`src/rtl/interval_timer.sv`:
```
// Programmable up/down interval timer with reload, one-shot/periodic modes and a
// latched interrupt, controlled through four word registers.
module interval_timer #(
   parameter int WIDTH = 32
) (
   input  logic             clk,
   input  logic             rst_n,
   input  logic             we,
   input  logic [1:0]       addr,
   input  logic [WIDTH-1:0] wdata,
   output logic [WIDTH-1:0] rdata,
   output logic             irq,
   output logic             tc_pulse
);

   localparam logic [1:0] A_RELOAD = 2'd0;
   localparam logic [1:0] A_CTRL   = 2'd1;
   localparam logic [1:0] A_COUNT  = 2'd2;
   localparam logic [1:0] A_STATUS = 2'd3;

   typedef enum logic [1:0] {S_IDLE, S_RUN, S_DONE} state_t;

   state_t           state_q, state_d;
   logic [WIDTH-1:0] reload_q, reload_d;
   logic [WIDTH-1:0] count_q, count_d;
   logic [3:0]       ctrl_q, ctrl_d;
   logic             pending_q, pending_d;
   logic             tc_q, tc_d;

   logic reload_wr, ctrl_wr, count_wr, status_wr;
   logic stop_wr, step_en, terminal;
   logic periodic, dir_up;

   assign reload_wr = we && (addr == A_RELOAD);
   assign ctrl_wr   = we && (addr == A_CTRL);
   assign count_wr  = we && (addr == A_COUNT);
   assign status_wr = we && (addr == A_STATUS);
   assign periodic  = ctrl_q[1];
   assign dir_up    = ctrl_q[2];
   assign stop_wr   = ctrl_wr && !wdata[0];

   // A COUNT write or a disable in RUN suppresses both the step and terminal detection.
   assign step_en  = (state_q == S_RUN) && !count_wr && !stop_wr;
   assign terminal = step_en && (dir_up ? (&count_q) : (count_q == '0));

   always_ff @(posedge clk or negedge rst_n) begin
      if (!rst_n) begin
         state_q   <= S_IDLE;
         reload_q  <= '0;
         count_q   <= '0;
         ctrl_q    <= '0;
         pending_q <= 1'b0;
         tc_q      <= 1'b0;
      end else begin
         state_q   <= state_d;
         reload_q  <= reload_d;
         count_q   <= count_d;
         ctrl_q    <= ctrl_d;
         pending_q <= pending_d;
         tc_q      <= tc_d;
      end
   end

   always_comb begin
      state_d = state_q;
      case (state_q)
         S_IDLE, S_DONE: if (ctrl_wr && wdata[0]) state_d = S_RUN;
         S_RUN: begin
            if (stop_wr)                   state_d = S_IDLE;
            else if (terminal && !periodic) state_d = S_DONE;
         end
         default: state_d = S_IDLE;
      endcase
   end

   always_comb begin
      reload_d  = reload_wr ? wdata : reload_q;
      ctrl_d    = ctrl_wr ? wdata[3:0] : ctrl_q;
      count_d   = count_q;
      pending_d = pending_q;
      tc_d      = terminal;

      // One-shot expiry clears en in hardware, overriding any same-edge CTRL write.
      if (terminal && !periodic) ctrl_d[0] = 1'b0;

      if (count_wr) begin
         count_d = wdata;
      end else if (ctrl_wr && wdata[0] && (state_q != S_RUN)) begin
         count_d = reload_q;
      end else if (terminal) begin
         count_d = periodic ? reload_q : count_q;
      end else if (step_en) begin
         count_d = dir_up ? count_q + 1'b1 : count_q - 1'b1;
      end

      // A terminal event on the clearing edge keeps pending set.
      if (terminal)                   pending_d = 1'b1;
      else if (status_wr && wdata[0]) pending_d = 1'b0;
   end

   always_comb begin
      case (addr)
         A_RELOAD: rdata = reload_q;
         A_CTRL:   rdata = {{(WIDTH-4){1'b0}}, ctrl_q};
         A_COUNT:  rdata = count_q;
         default:  rdata = {{(WIDTH-1){1'b0}}, pending_q};
      endcase
   end

   assign irq      = pending_q && ctrl_q[3];
   assign tc_pulse = tc_q;

endmodule

```
`config.mk`:
```
export PLATFORM = asap7
export DESIGN_NAME = interval_timer
export DESIGN_NICKNAME = d
export VERILOG_FILES = /design/src/rtl/interval_timer.sv
export SDC_FILE = /design/constraint.sdc
export NUM_CORES = 1
export LEC_CHECK = 0
export BUFFER_PORTS_ARGS = -buffer_cell BUFx2_ASAP7_75t_R
export CAP_MARGIN = 5
export CORE_MARGIN = 1
export CORE_UTILIZATION = 45
export CORNER = WC
export DETAILED_ROUTE_END_ITERATION = 12
export PLACE_DENSITY = 0.65
export SETUP_SLACK_MARGIN = 30.0
export SYNTH_ARGS = -nofsm -noshare
export SYNTH_HDL_FRONTEND = slang
export SYNTH_SLANG_ARGS = --single-unit
export TNS_END_PERCENT = 50
```
`constraint.sdc`:
```
# times in ps, capacitances in fF
create_clock -name clk -period 1400 [get_ports clk]
set_input_delay 70 -clock clk [delete_from_list [all_inputs] [get_ports clk]]
set_output_delay 70 -clock clk [all_outputs]
set_load 10 [all_outputs]
```
# Word level (Yosys, flattened, before mapping)
# Index checks and enable logic that the tools add are counted.
[totals]
ff_bits = 72
in_bits = 37
output_inout_bits = 34
word_cells = 61
[classes]
addsub = 2
n_eq_ne = 9
muxes = 16
n_reduce_logical = 27
[ops]
columns = ["operator", "count"]
rows = [
  ["$mux W32", 6],
  ["$pmux W32 S3", 1],
  ["$add A32 B1 Y32 const B", 1],
  ["$logic_not A32 Y1", 1],
  ["$reduce_and A32 Y1", 1],
  ["$sub A32 B1 Y32 const B", 1],
  ["$logic_and A1 B1 Y1", 13],
  ["$eq A2 B2 Y1 const B", 3],
  ["$mux W2", 3],
  ["$mux W1", 5],
  ["$eq A2 B1 Y1 const B", 2],
  ["$logic_not A1 Y1", 4],
  ["$logic_not A2 Y1", 2],
  ["$ne A4 B2 Y1 const B", 1],
  ["$pmux W2 S2", 1],
  ["$reduce_and A2 Y1", 2],
  ["$reduce_bool A2 Y1", 2],
  ["$reduce_bool A4 Y1", 1],
  ["$ne A3 B2 Y1 const B", 1],
  ["$ne A2 B1 Y1 const B", 1],
  ["$ne A2 B2 Y1 const B", 1],
  ["$reduce_or A2 Y1", 1],
]

# Logic depth before layout (Yosys ltp)
# Gate-level depths: netlist of run 1.
[logic_depth]
word_depth = 10
ltp_mapped = 13
ltp_nobuf = 9

# Worst setup path after synthesis of run 1
# OpenSTA, ideal clock, no wires.
[synth_timing]
path_kind = "flip-flop to flip-flop"
from = "reg ctrl_q[2]"
to = "reg count_q[20]"
setup_time_ps = 39.1
arrival_ps = 694.4
t_required_ps = 1360.9
path_slack_ps = 666.5
stages_incl_launch_ff = 14
n_path_buf = 4
synth_period_minus_slack_ps = 733.5
cell_sequence = "DFFASRHQNx1 > BUFx6f > INVx1 > BUFx2 > BUFx2 > BUFx2 > FAx1 > AO21x1 > OA211x2 > AO21x1 > AO32x1 > XNOR2x2 > OA211x2 > AOI221x1"
[synth_via]
elab_chain_cells = 5
word_cells_on_any_way = 10
cone_classes = "1 x eq/ne; 6 x mux; 3 x reduce/logical"
[synth_rtl]
columns = ["item", "line", "source"]
rows = [
  ["start, declared", "26", "logic [3:0] ctrl_q, ctrl_d;"],
  ["start signal, assigned", "58", "ctrl_q <= ctrl_d;"],
  ["$mux W32 or $mux W1 (tied branches)", "93, 44", ""],
  ["$mux W32 or $logic_and A1 B1 Y1 (tied branches)", "92, 44", ""],
  ["$mux W32", "90", "end else if (terminal) begin"],
  ["$mux W32", "88", "end else if (ctrl_wr && wdata[0] && (state_q != S_RUN)) begin"],
  ["$mux W32", "86", "if (count_wr) begin"],
  ["end signal, assigned", "57", "count_q <= count_d;"],
  ["end, declared", "25", "logic [WIDTH-1:0] count_q, count_d;"],
]
# Several ways; a longest one is shown, not always the timed one. The select of a mux whose other input is x is not followed.
# A chain may end at the register's enable or synchronous reset.

# Final worst setup path of run 1
# Same ends and word-level chain as after synthesis.

==> impl_metrics.yaml, run 1 <==
outcome:
  outcome: "finished, final reports clean"
clock_tree:
  clk_latency_ps: 94
  cts.clk_slew.worst_paths_ps: 37
  clockRootBuffer: "BUFx4"
  cts_hold_buf: 0
  cts_resized: 0
  h-tree-depth: 3
  cts_buffers: 9
  post-cts-setup-buffers: 0
  clockBufferDepth: 2
  cts_tree: "done"
  cts.sinks: 72
floorplan:
  initial_core_util_pct: 45.8
  core_area_sq_um: 222
  placementRows: 55
  die_h_microns: 17.0
  die_x_microns: 17.0
  ios: 71
  die-area_sq_um: 290
layout:
  insertedDiodeCount: 0
  drive_gt1_share_pct: 33.7
  areaGrowthSynthToFinish_pct: 5.94
  fin_util_pct: 48.5
  finalNetCount: 914
critical_path:
  critical_path.endpoint_type: "register"
  path_buf_inv: 2
  reg2reg_depth: 10
  critPathKind: "register to register"
  max_stage_delay_ps: 145
  rr_startpoint: "ctrl_q[2]"
  cp_cell_sequence: "BUFx2 > OR5x1 > OR5x1 > NOR3x1 > OA211x2 > OAI21x1 > BUFx3 > AND2x2 > OA211x2 > AOI221x1"
  regToRegSetupSlack_ps: 557
  cp_top_family: "simple AND/OR/NAND/NOR gates"
  worstPathRequired_ps: 1459
  r2r-end: "count_q[20]"
  cp_slowest_cell: "DFFASRHQNx1"
  crit_fanout: 31
  arrival_ps: 902
  start_kind: "register"
synth:
  netlist-cell-type-count: 41
  synth_common_cells: "BUFx2, AO21x1, DFFASRHQNx1, INVx1, NAND2x1"
  synth_flop_cell: "DFFASRHQNx1"
  synth_most_common_cell: "BUFx2"
  seq_area_frac_synth_pct: 26.9
  synth_top_area_share_pct: 26.9
  synth_area_leaders: "DFFASRHQNx1, BUFx2, XNOR2x2"
  synthCells: 815
  syn_area_sq_um: 102
  syn_avg_cell_area_sq_um: 0.125
  synth_largest_area_cell: "DFFASRHQNx1"
  ys_seq_elements: 72
  postSynth.asyncResetShare_pct: 100
  ys_warn_count: 1
sta:
  fin_crit_sh_pct: 60.2
  clock_skew_ps: 7.10
  worstMarginPinSlew_ps: 242
  fmax_mhz: 1190
  finalWorstSetupSlack_ps: 557
  final.setup.tns_ps: 0
  slew_headroom_pct: 24.3
  min_period_ps: 843
  grt_setup_unrepaired: "no"
  setup_viol_count_final: 0
  finalHoldViolCount: 0
  finalMaxSlewViolations: 0
min_path:
  hold_path_end: "reload_q[31]"
  worstHoldStart: "wdata[31]"
  hold_class: "input pin to register"
  hold_depth: 2
global_route:
  grt_pass1_wl_microns: 3750
  grt_pass1_vias: 6908
  grt_max_degree: 57
  track_usage_pct: 10.2
  grt-ovfl-total: 0
placement:
  place_ws_ps: 576
  dp_hpwl_microns: 1740
  gp_congestion: 0.583
  io_buffers: 70
route:
  routed_wl_microns: 2450
  via_per_inst: 8.04
  vias: 7972
  drc: 0
  routedWlPerCell_microns: 2.47
  dr.pass1.iters: 4
  drtIter0Drc: 282
  ant_nets: 0
job:
  max_cap_violations: 0
pwr:
  leakage_nw: 982
  irDropWorstVdd_mv: 0.941
  power.density_nw_per_um2: 3260
## registers in the layout, indices dropped and copies added (netlist names)
register / flops
state_q: 2
ctrl_q: 4
tc_pulse: 1
count_q: 32
pending_q: 1
reload_q: 32
## metrics by stage
stage	hold slack (ps)	std cells	power [mW]	cell area (sq um)
2_1_floorplan	41.8	886	0.294	105
3_3_place_gp	93.9	964	0.312	105
3_5_place_dp	94.2	964	0.312	105
4_1_cts	0.941	980	0.350	107
5_1_grt	0.0753	991	0.363	108
6_report	5.71	991	0.351	108
## where the power goes
part / switching [mW] / internal [mW]
sequential: 0.0481 / 0.0646
clock: 0.0181 / 0.0196
combinational: 0.0895 / 0.110
total: 0.156 / 0.194
## cells in the final DEF (no fill, tap or decap), types with 12 or more instances in the layout
cell type    count
AND2x2          19
XOR2x2          12
AND4x1          28
OAI21x1         21
OR5x1           13
NOR2x1          56
AO21x1          75
OA21x2          37
AO32x1          15
INVx1           64
OAI22x1         15
OR3x1           17
NAND2x1         64
BUFx2           89
DFFASRHQNx1     72
OA211x2         48
XNOR2x2         44
TIEHIx1         72
AND3x1          16
## layer usage
layer / track usage (%) / vias to the layer above / routed length, microns
M7: 0 / - / 0
M6: 0 / 0 / 0
M5: 1.76 / 0 / 51
M4: 2.11 / 60 / 246
M3: 19.8 / 551 / 1170
M2: 26.3 / 4464 / 986
M1: - / 2897 / -
## cell families (layout without fill, tap and decap cells)
logic type	Yosys count	after routing	synth area share (%)
xor+xnor	56	56	8.84
buf+inv	179	174	11.8
fa+ha+maj	1	1	0.201
compound gates	256	256	28.9
other cells	1	72	0.0430
flops	72	72	26.9
simple gates	250	250	23.4
## cell type report
type	count	area, sq um
well taps	110	3.21
tie cells	72	3.15
fillers	1207	114
flip-flops and latches	72	27.3
multi-input cells	563	62.3
clock buffers	14	1.81
clock inverters	2	0.190
repair buffers	92	6.77
inverters	66	2.92
## worst max path at each step
stage / start / to / slack (ps) / cells after the start
3_3_place_gp: ctrl_q[2] / count_q[3] / 587 / 10
6_report: ctrl_q[2] / count_q[20] / 557 / 10
4_1_cts: ctrl_q[2] / count_q[20] / 575 / 10
2_1_floorplan: ctrl_q[2] / count_q[20] / 666 / 13
5_1_grt: ctrl_q[2] / count_q[20] / 534 / 10
3_5_place_dp: ctrl_q[2] / count_q[3] / 576 / 10
No activity file was read; power rests on OpenSTA's default activity.
==> inputs of run 2 (changes only) <==
clock period = 810 ps   (was 1400 ps; I/O delays follow)
==> impl_metrics.yaml, run 2 (same netlist as run 1, synthesis figures left out) <==
outcome:
  outcome: "finished, final reports clean"
layout:
  fillerInstances: 1196
  drive_gt1_share_pct: 39.4
  regArea_sq_um: 27.3
  layout_commonest_cell: "BUFx2"
  reg_top3: "count_q: 32 flops, reload_q: 32 flops, ctrl_q: 4 flops"
  layout_common_cells: "BUFx2, AO21x1, DFFASRHQNx1, TIEHIx1"
  areaGrowthSynthToFinish_pct: 11.9
  insertedDiodeCount: 0
  finalNetCount: 996
  multi_input_area_sq_um: 62.3
pwr:
  combPwrFrac_pct: 63.5
  netSwitchingFraction_pct: 44.2
  p_sw_uw: 274
  irDropWorstVdd_mv: 1.29
  leakage_nw: 1060
  power_frac_seq_pct: 26.0
  clkPwrFrac_pct: 10.5
  intPower_uw: 345
  power.density_nw_per_um2: 5450
sta:
  worstMarginPinSlew_ps: 243
  fin_crit_sh_pct: 88.1
  fmax_mhz: 1400
  grt_setup_unrepaired: "no"
  clock_skew_ps: 8.08
  min_period_ps: 713
  final.setup.tns_ps: 0
  slew_headroom_pct: 24.1
  finalHoldViolCount: 0
  hold_ws_ps: 2.45
  setup_viol_count_final: 0
  finalMaxSlewViolations: 0
global_route:
  grt_max_degree: 65
  grt_pass1_wl_microns: 3910
  grt-ovfl-total: 0
  track_usage_pct: 10.7
  grt_pass1_vias: 7266
clock_tree:
  cts.sinks: 72
  clockRootBuffer: "BUFx4"
  cts_buffers: 9
  cts_tree: "done"
  cts_resized: 0
  cts.clk_slew.worst_paths_ps: 41
  clockBufferDepth: 2
  h-tree-depth: 3
  clk_latency_ps: 97
critical_path:
  critical_path.endpoint_type: "register"
  worstPathRequired_ps: 870
  cp_slowest_cell: "DFFASRHQNx1"
  path_buf_inv: 1
  start_kind: "register"
  crit_fanout: 22
  max_stage_delay_ps: 154
  arrival_ps: 773
  critPathKind: "register to register"
  cp_cell_sequence: "AND4x1 > AND5x1 > AND3x1 > OA21x2 > NOR2x1 > BUFx2 > AND2x2 > AO21x1 > AOI22x1"
  cp_top_family: "simple AND/OR/NAND/NOR gates"
floorplan:
  core_area_sq_um: 222
  placementRows: 55
  die_h_microns: 17.0
  initial_core_util_pct: 45.8
  ios: 71
  die-area_sq_um: 290
  die_x_microns: 17.0
job:
  max_cap_violations: 0
route:
  routed_wl_microns: 2580
  wl_m3_microns: 1260
  wl_m2_microns: 994
  drc: 0
  drtIter0Drc: 185
  routedWlPerCell_microns: 2.40
  via_per_inst: 7.75
  wl_m4_microns: 266
  vias: 8321
  routed.top_layer: "M5"
  ant_nets: 0
  dr.pass1.iters: 3
placement:
  dp_hpwl_microns: 1800
  gp_congestion: 0.570
  io_buffers: 70
min_path:
  hold_class: "input pin to register"
[run 2: cell count changes in the layout (fill, tap and decap cells not counted), sizes merged]
cell	change
BUF	+82
[run 2: area by class of cell]
type | instances | share of cell area (%)
Inverter | 66 | 2.57
Tie cell | 72 | 2.77
Tap cell | 110 | 2.82
Timing Repair Buffer | 174 | 11.3
Multi-Input combinational cell | 563 | 54.8
Clock buffer | 14 | 1.56
Clock inverter | 2 | 0.180
Sequential cell | 72 | 24.0
[run 2: final timing paths]
kind                             start           to  slack, ps  cells after the start
max in group asynchronous        rst_n   count_q[0]        581                      4
hold reg to reg              pending_q    pending_q         94                      1
setup / recovery           count_q[20]  count_q[29]         97                      9
setup reg to reg           count_q[20]  count_q[29]         97                      9
hold / removal               wdata[17]  count_q[17]          2                      4
min in group asynchronous        rst_n  reload_q[6]         20                      3
[run 2: worst min-delay path: stages]
cell and delay (ps):
BUFx2 24, BUFx2 30, OAI21x1 19, OAI22x1 15
[run 2: power groups by stage]
stage,combinational (mW),clock [mW],sequential (mW)
CTS,0.390,0.0652,0.159
global route,0.408,0.0681,0.162
global placement,0.385,0,0.161
floorplan,0.373,0,0.134
finish,0.394,0.0650,0.161
detailed placement,0.385,0,0.162
[run 2: through the flow]
step	util (%)	instance area, sq um	power, mW	std cells	setup slack, ps
detailed placement	48.0	107	0.546	988	109
CTS	50.9	113	0.615	1064	106
global route	51.2	114	0.639	1073	77.7
finish	51.2	114	0.620	1073	96.8
floorplan	-	105	0.507	886	76.5
global placement	48.0	107	0.546	988	122
[run 2: metal layers]
metal / up-vias / global-route usage (%)
M7: - / 0
M6: 0 / 0
M5: 0 / 2.24
M4: 63 / 2.19
M3: 578 / 21.4
M2: 4619 / 26.3
M1: 3061 / -
[run 2: repair_timing]
action | CTS | global route
setup buffers | 0 | 0
hold buffers | 60 | 9
endpoints found under the hold margin | 90 | 11
==> inputs of run 3 (changes only) <==
MAX_ROUTING_LAYER = M5   (was default)
==> impl_metrics.yaml, run 3 (same netlist as run 1, synthesis figures left out) <==
floorplan:
  die_x_microns: 17.0
  core_area_sq_um: 222
  initial_core_util_pct: 45.8
  ios: 71
  placementRows: 55
  die-area_sq_um: 290
  die_h_microns: 17.0
clock_tree:
  cts.sinks: 72
  cts_buffers: 9
  clk_latency_ps: 97
  h-tree-depth: 3
  cts_tree: "done"
  clockBufferDepth: 2
  clockRootBuffer: "BUFx4"
  post-cts-setup-buffers: 0
  cts.clk_slew.worst_paths_ps: 40
pwr:
  combPwrFrac_pct: 64.3
  finalPower_uw: 613
  intPower_uw: 337
  power.density_nw_per_um2: 5410
  clkPwrFrac_pct: 9.8
  power_frac_seq_pct: 25.9
  netSwitchingFraction_pct: 44.8
  p_sw_uw: 275
  irDropWorstVdd_mv: 1.71
  leakage_nw: 1060
layout:
  multi_input_area_sq_um: 62.3
  fillerInstances: 1229
  design_area_sq_um: 113
  finalNetCount: 994
  areaGrowthSynthToFinish_pct: 11.6
  layout_commonest_cell: "BUFx2"
  insertedDiodeCount: 0
  fin_util_pct: 51.0
  drive_gt1_share_pct: 39.2
  layout_common_cells: "BUFx2, AO21x1, DFFASRHQNx1, TIEHIx1"
  regArea_sq_um: 27.3
  reg_top3: "count_q: 32 flops, reload_q: 32 flops, ctrl_q: 4 flops"
critical_path:
  r2r-end: "count_q[29]"
  arrival_ps: 767
  crit_fanout: 22
  critPathKind: "register to register"
  regToRegSetupSlack_ps: 103
  critical_path.endpoint_type: "register"
  rr_startpoint: "count_q[12]"
  reg2reg_depth: 9
  start_kind: "register"
  worstPathRequired_ps: 870
global_route:
  grt_max_degree: 65
  grt_pass1_wl_microns: 3870
  track_usage_pct: 13.8
  grt-ovfl-total: 0
  grt_pass1_vias: 7254
route:
  via_per_inst: 7.67
  drc: 0
  routedWlPerCell_microns: 2.36
  vias: 8215
  dr.pass1.iters: 4
  ant_nets: 0
  routed_wl_microns: 2520
  drtIter0Drc: 187
sta:
  grt_setup_unrepaired: "no"
  slew_headroom_pct: 23.5
  min_period_ps: 707
  finalHoldViolCount: 0
  fin_crit_sh_pct: 87.3
  clock_skew_ps: 7.91
  finalMaxSlewViolations: 0
  fmax_mhz: 1410
  hold_ws_ps: 3.71
  final.setup.tns_ps: 0
  worstMarginPinSlew_ps: 245
  setup_viol_count_final: 0
placement:
  dp_hpwl_microns: 1790
  place_area_sq_um: 107
  io_buffers: 70
  gp_congestion: 0.619
min_path:
  hold_class: "input pin to async pin"
job:
  max_cap_violations: 0
outcome:
  outcome: "finished, final reports clean"
## run 3: changes by cell type in the layout (fill, tap and decap cells not counted)
| cell | before | now |
|---|---|---|
| BUFx2 | 171 | 168 |
| BUFx10 | 3 | 1 |
| BUFx3 | 3 | 2 |
| BUFx6f | 1 | 2 |
| INVx3 | 0 | 1 |
| INVx4 | 1 | 2 |
| INVx5 | 0 | 1 |
## run 3: routing by layer
metal  GRT usage [%]  part of all wire (%)  up-vias  wire length [microns]
M2              26.5                    40     4591                   1010
M4              1.89                   9.3       63                    234
M1                 -                     -     3057                      -
M3              20.9                    49      504                   1230
M7                 -                     0        -                      0
M6                 -                     0        0                      0
M5              2.31                   2.1        0                     53
## run 3: area by class of cell
class	count	share of cell area, %
Tie cell	72	2.78
Clock inverter	5	0.412
Timing Repair Buffer	172	11.2
Tap cell	110	2.83
Sequential cell	72	24.1
Inverter	66	2.57
Clock buffer	11	1.14
Multi-Input combinational cell	563	55.0
## run 3: through the flow
stage	setup WS, ps	instances
final	103	1071
after floorplan	76.5	886
after detailed placement	117	989
after CTS	110	1068
after global placement	129	989
after global routing	84.0	1071
## run 3: timing repair
item / in CTS / in global routing
hold buffers: 63 / 3
gates resized for setup: 0 / 0
hold endpoints to repair: 90 / 4
setup endpoints to repair: 0 / 0
## run 3: worst max-delay path by stage
stage | from | end | slack [ps]
floorplan | ctrl_q[2] | count_q[20] | 76
global placement | count_q[12] | count_q[29] | 129
CTS | count_q[12] | count_q[29] | 110
global route | count_q[12] | count_q[29] | 84
finish | count_q[12] | count_q[29] | 103
detailed placement | count_q[12] | count_q[29] | 117
## run 3: power by group through the flow
| stage | logic, mW | registers [mW] | clock network (mW) |
|---|---|---|---|
| 2_1_floorplan | 0.373 | 0.134 | 0 |
| 3_3_place_gp | 0.385 | 0.160 | 0 |
| 3_5_place_dp | 0.386 | 0.160 | 0 |
| 4_1_cts | 0.392 | 0.158 | 0.0607 |
| 5_1_grt | 0.410 | 0.161 | 0.0628 |
| 6_report | 0.394 | 0.159 | 0.0599 |
## run 3: worst max-delay path: stages, from the launching register on
cell and delay [ps]:
DFFASRHQNx1 149, OR5x1 82, OR5x1 81, NOR3x1 26, OA21x2 65, NOR2x1 48
BUFx2 90, AND2x2 63, AO21x1 39, AOI22x1 21
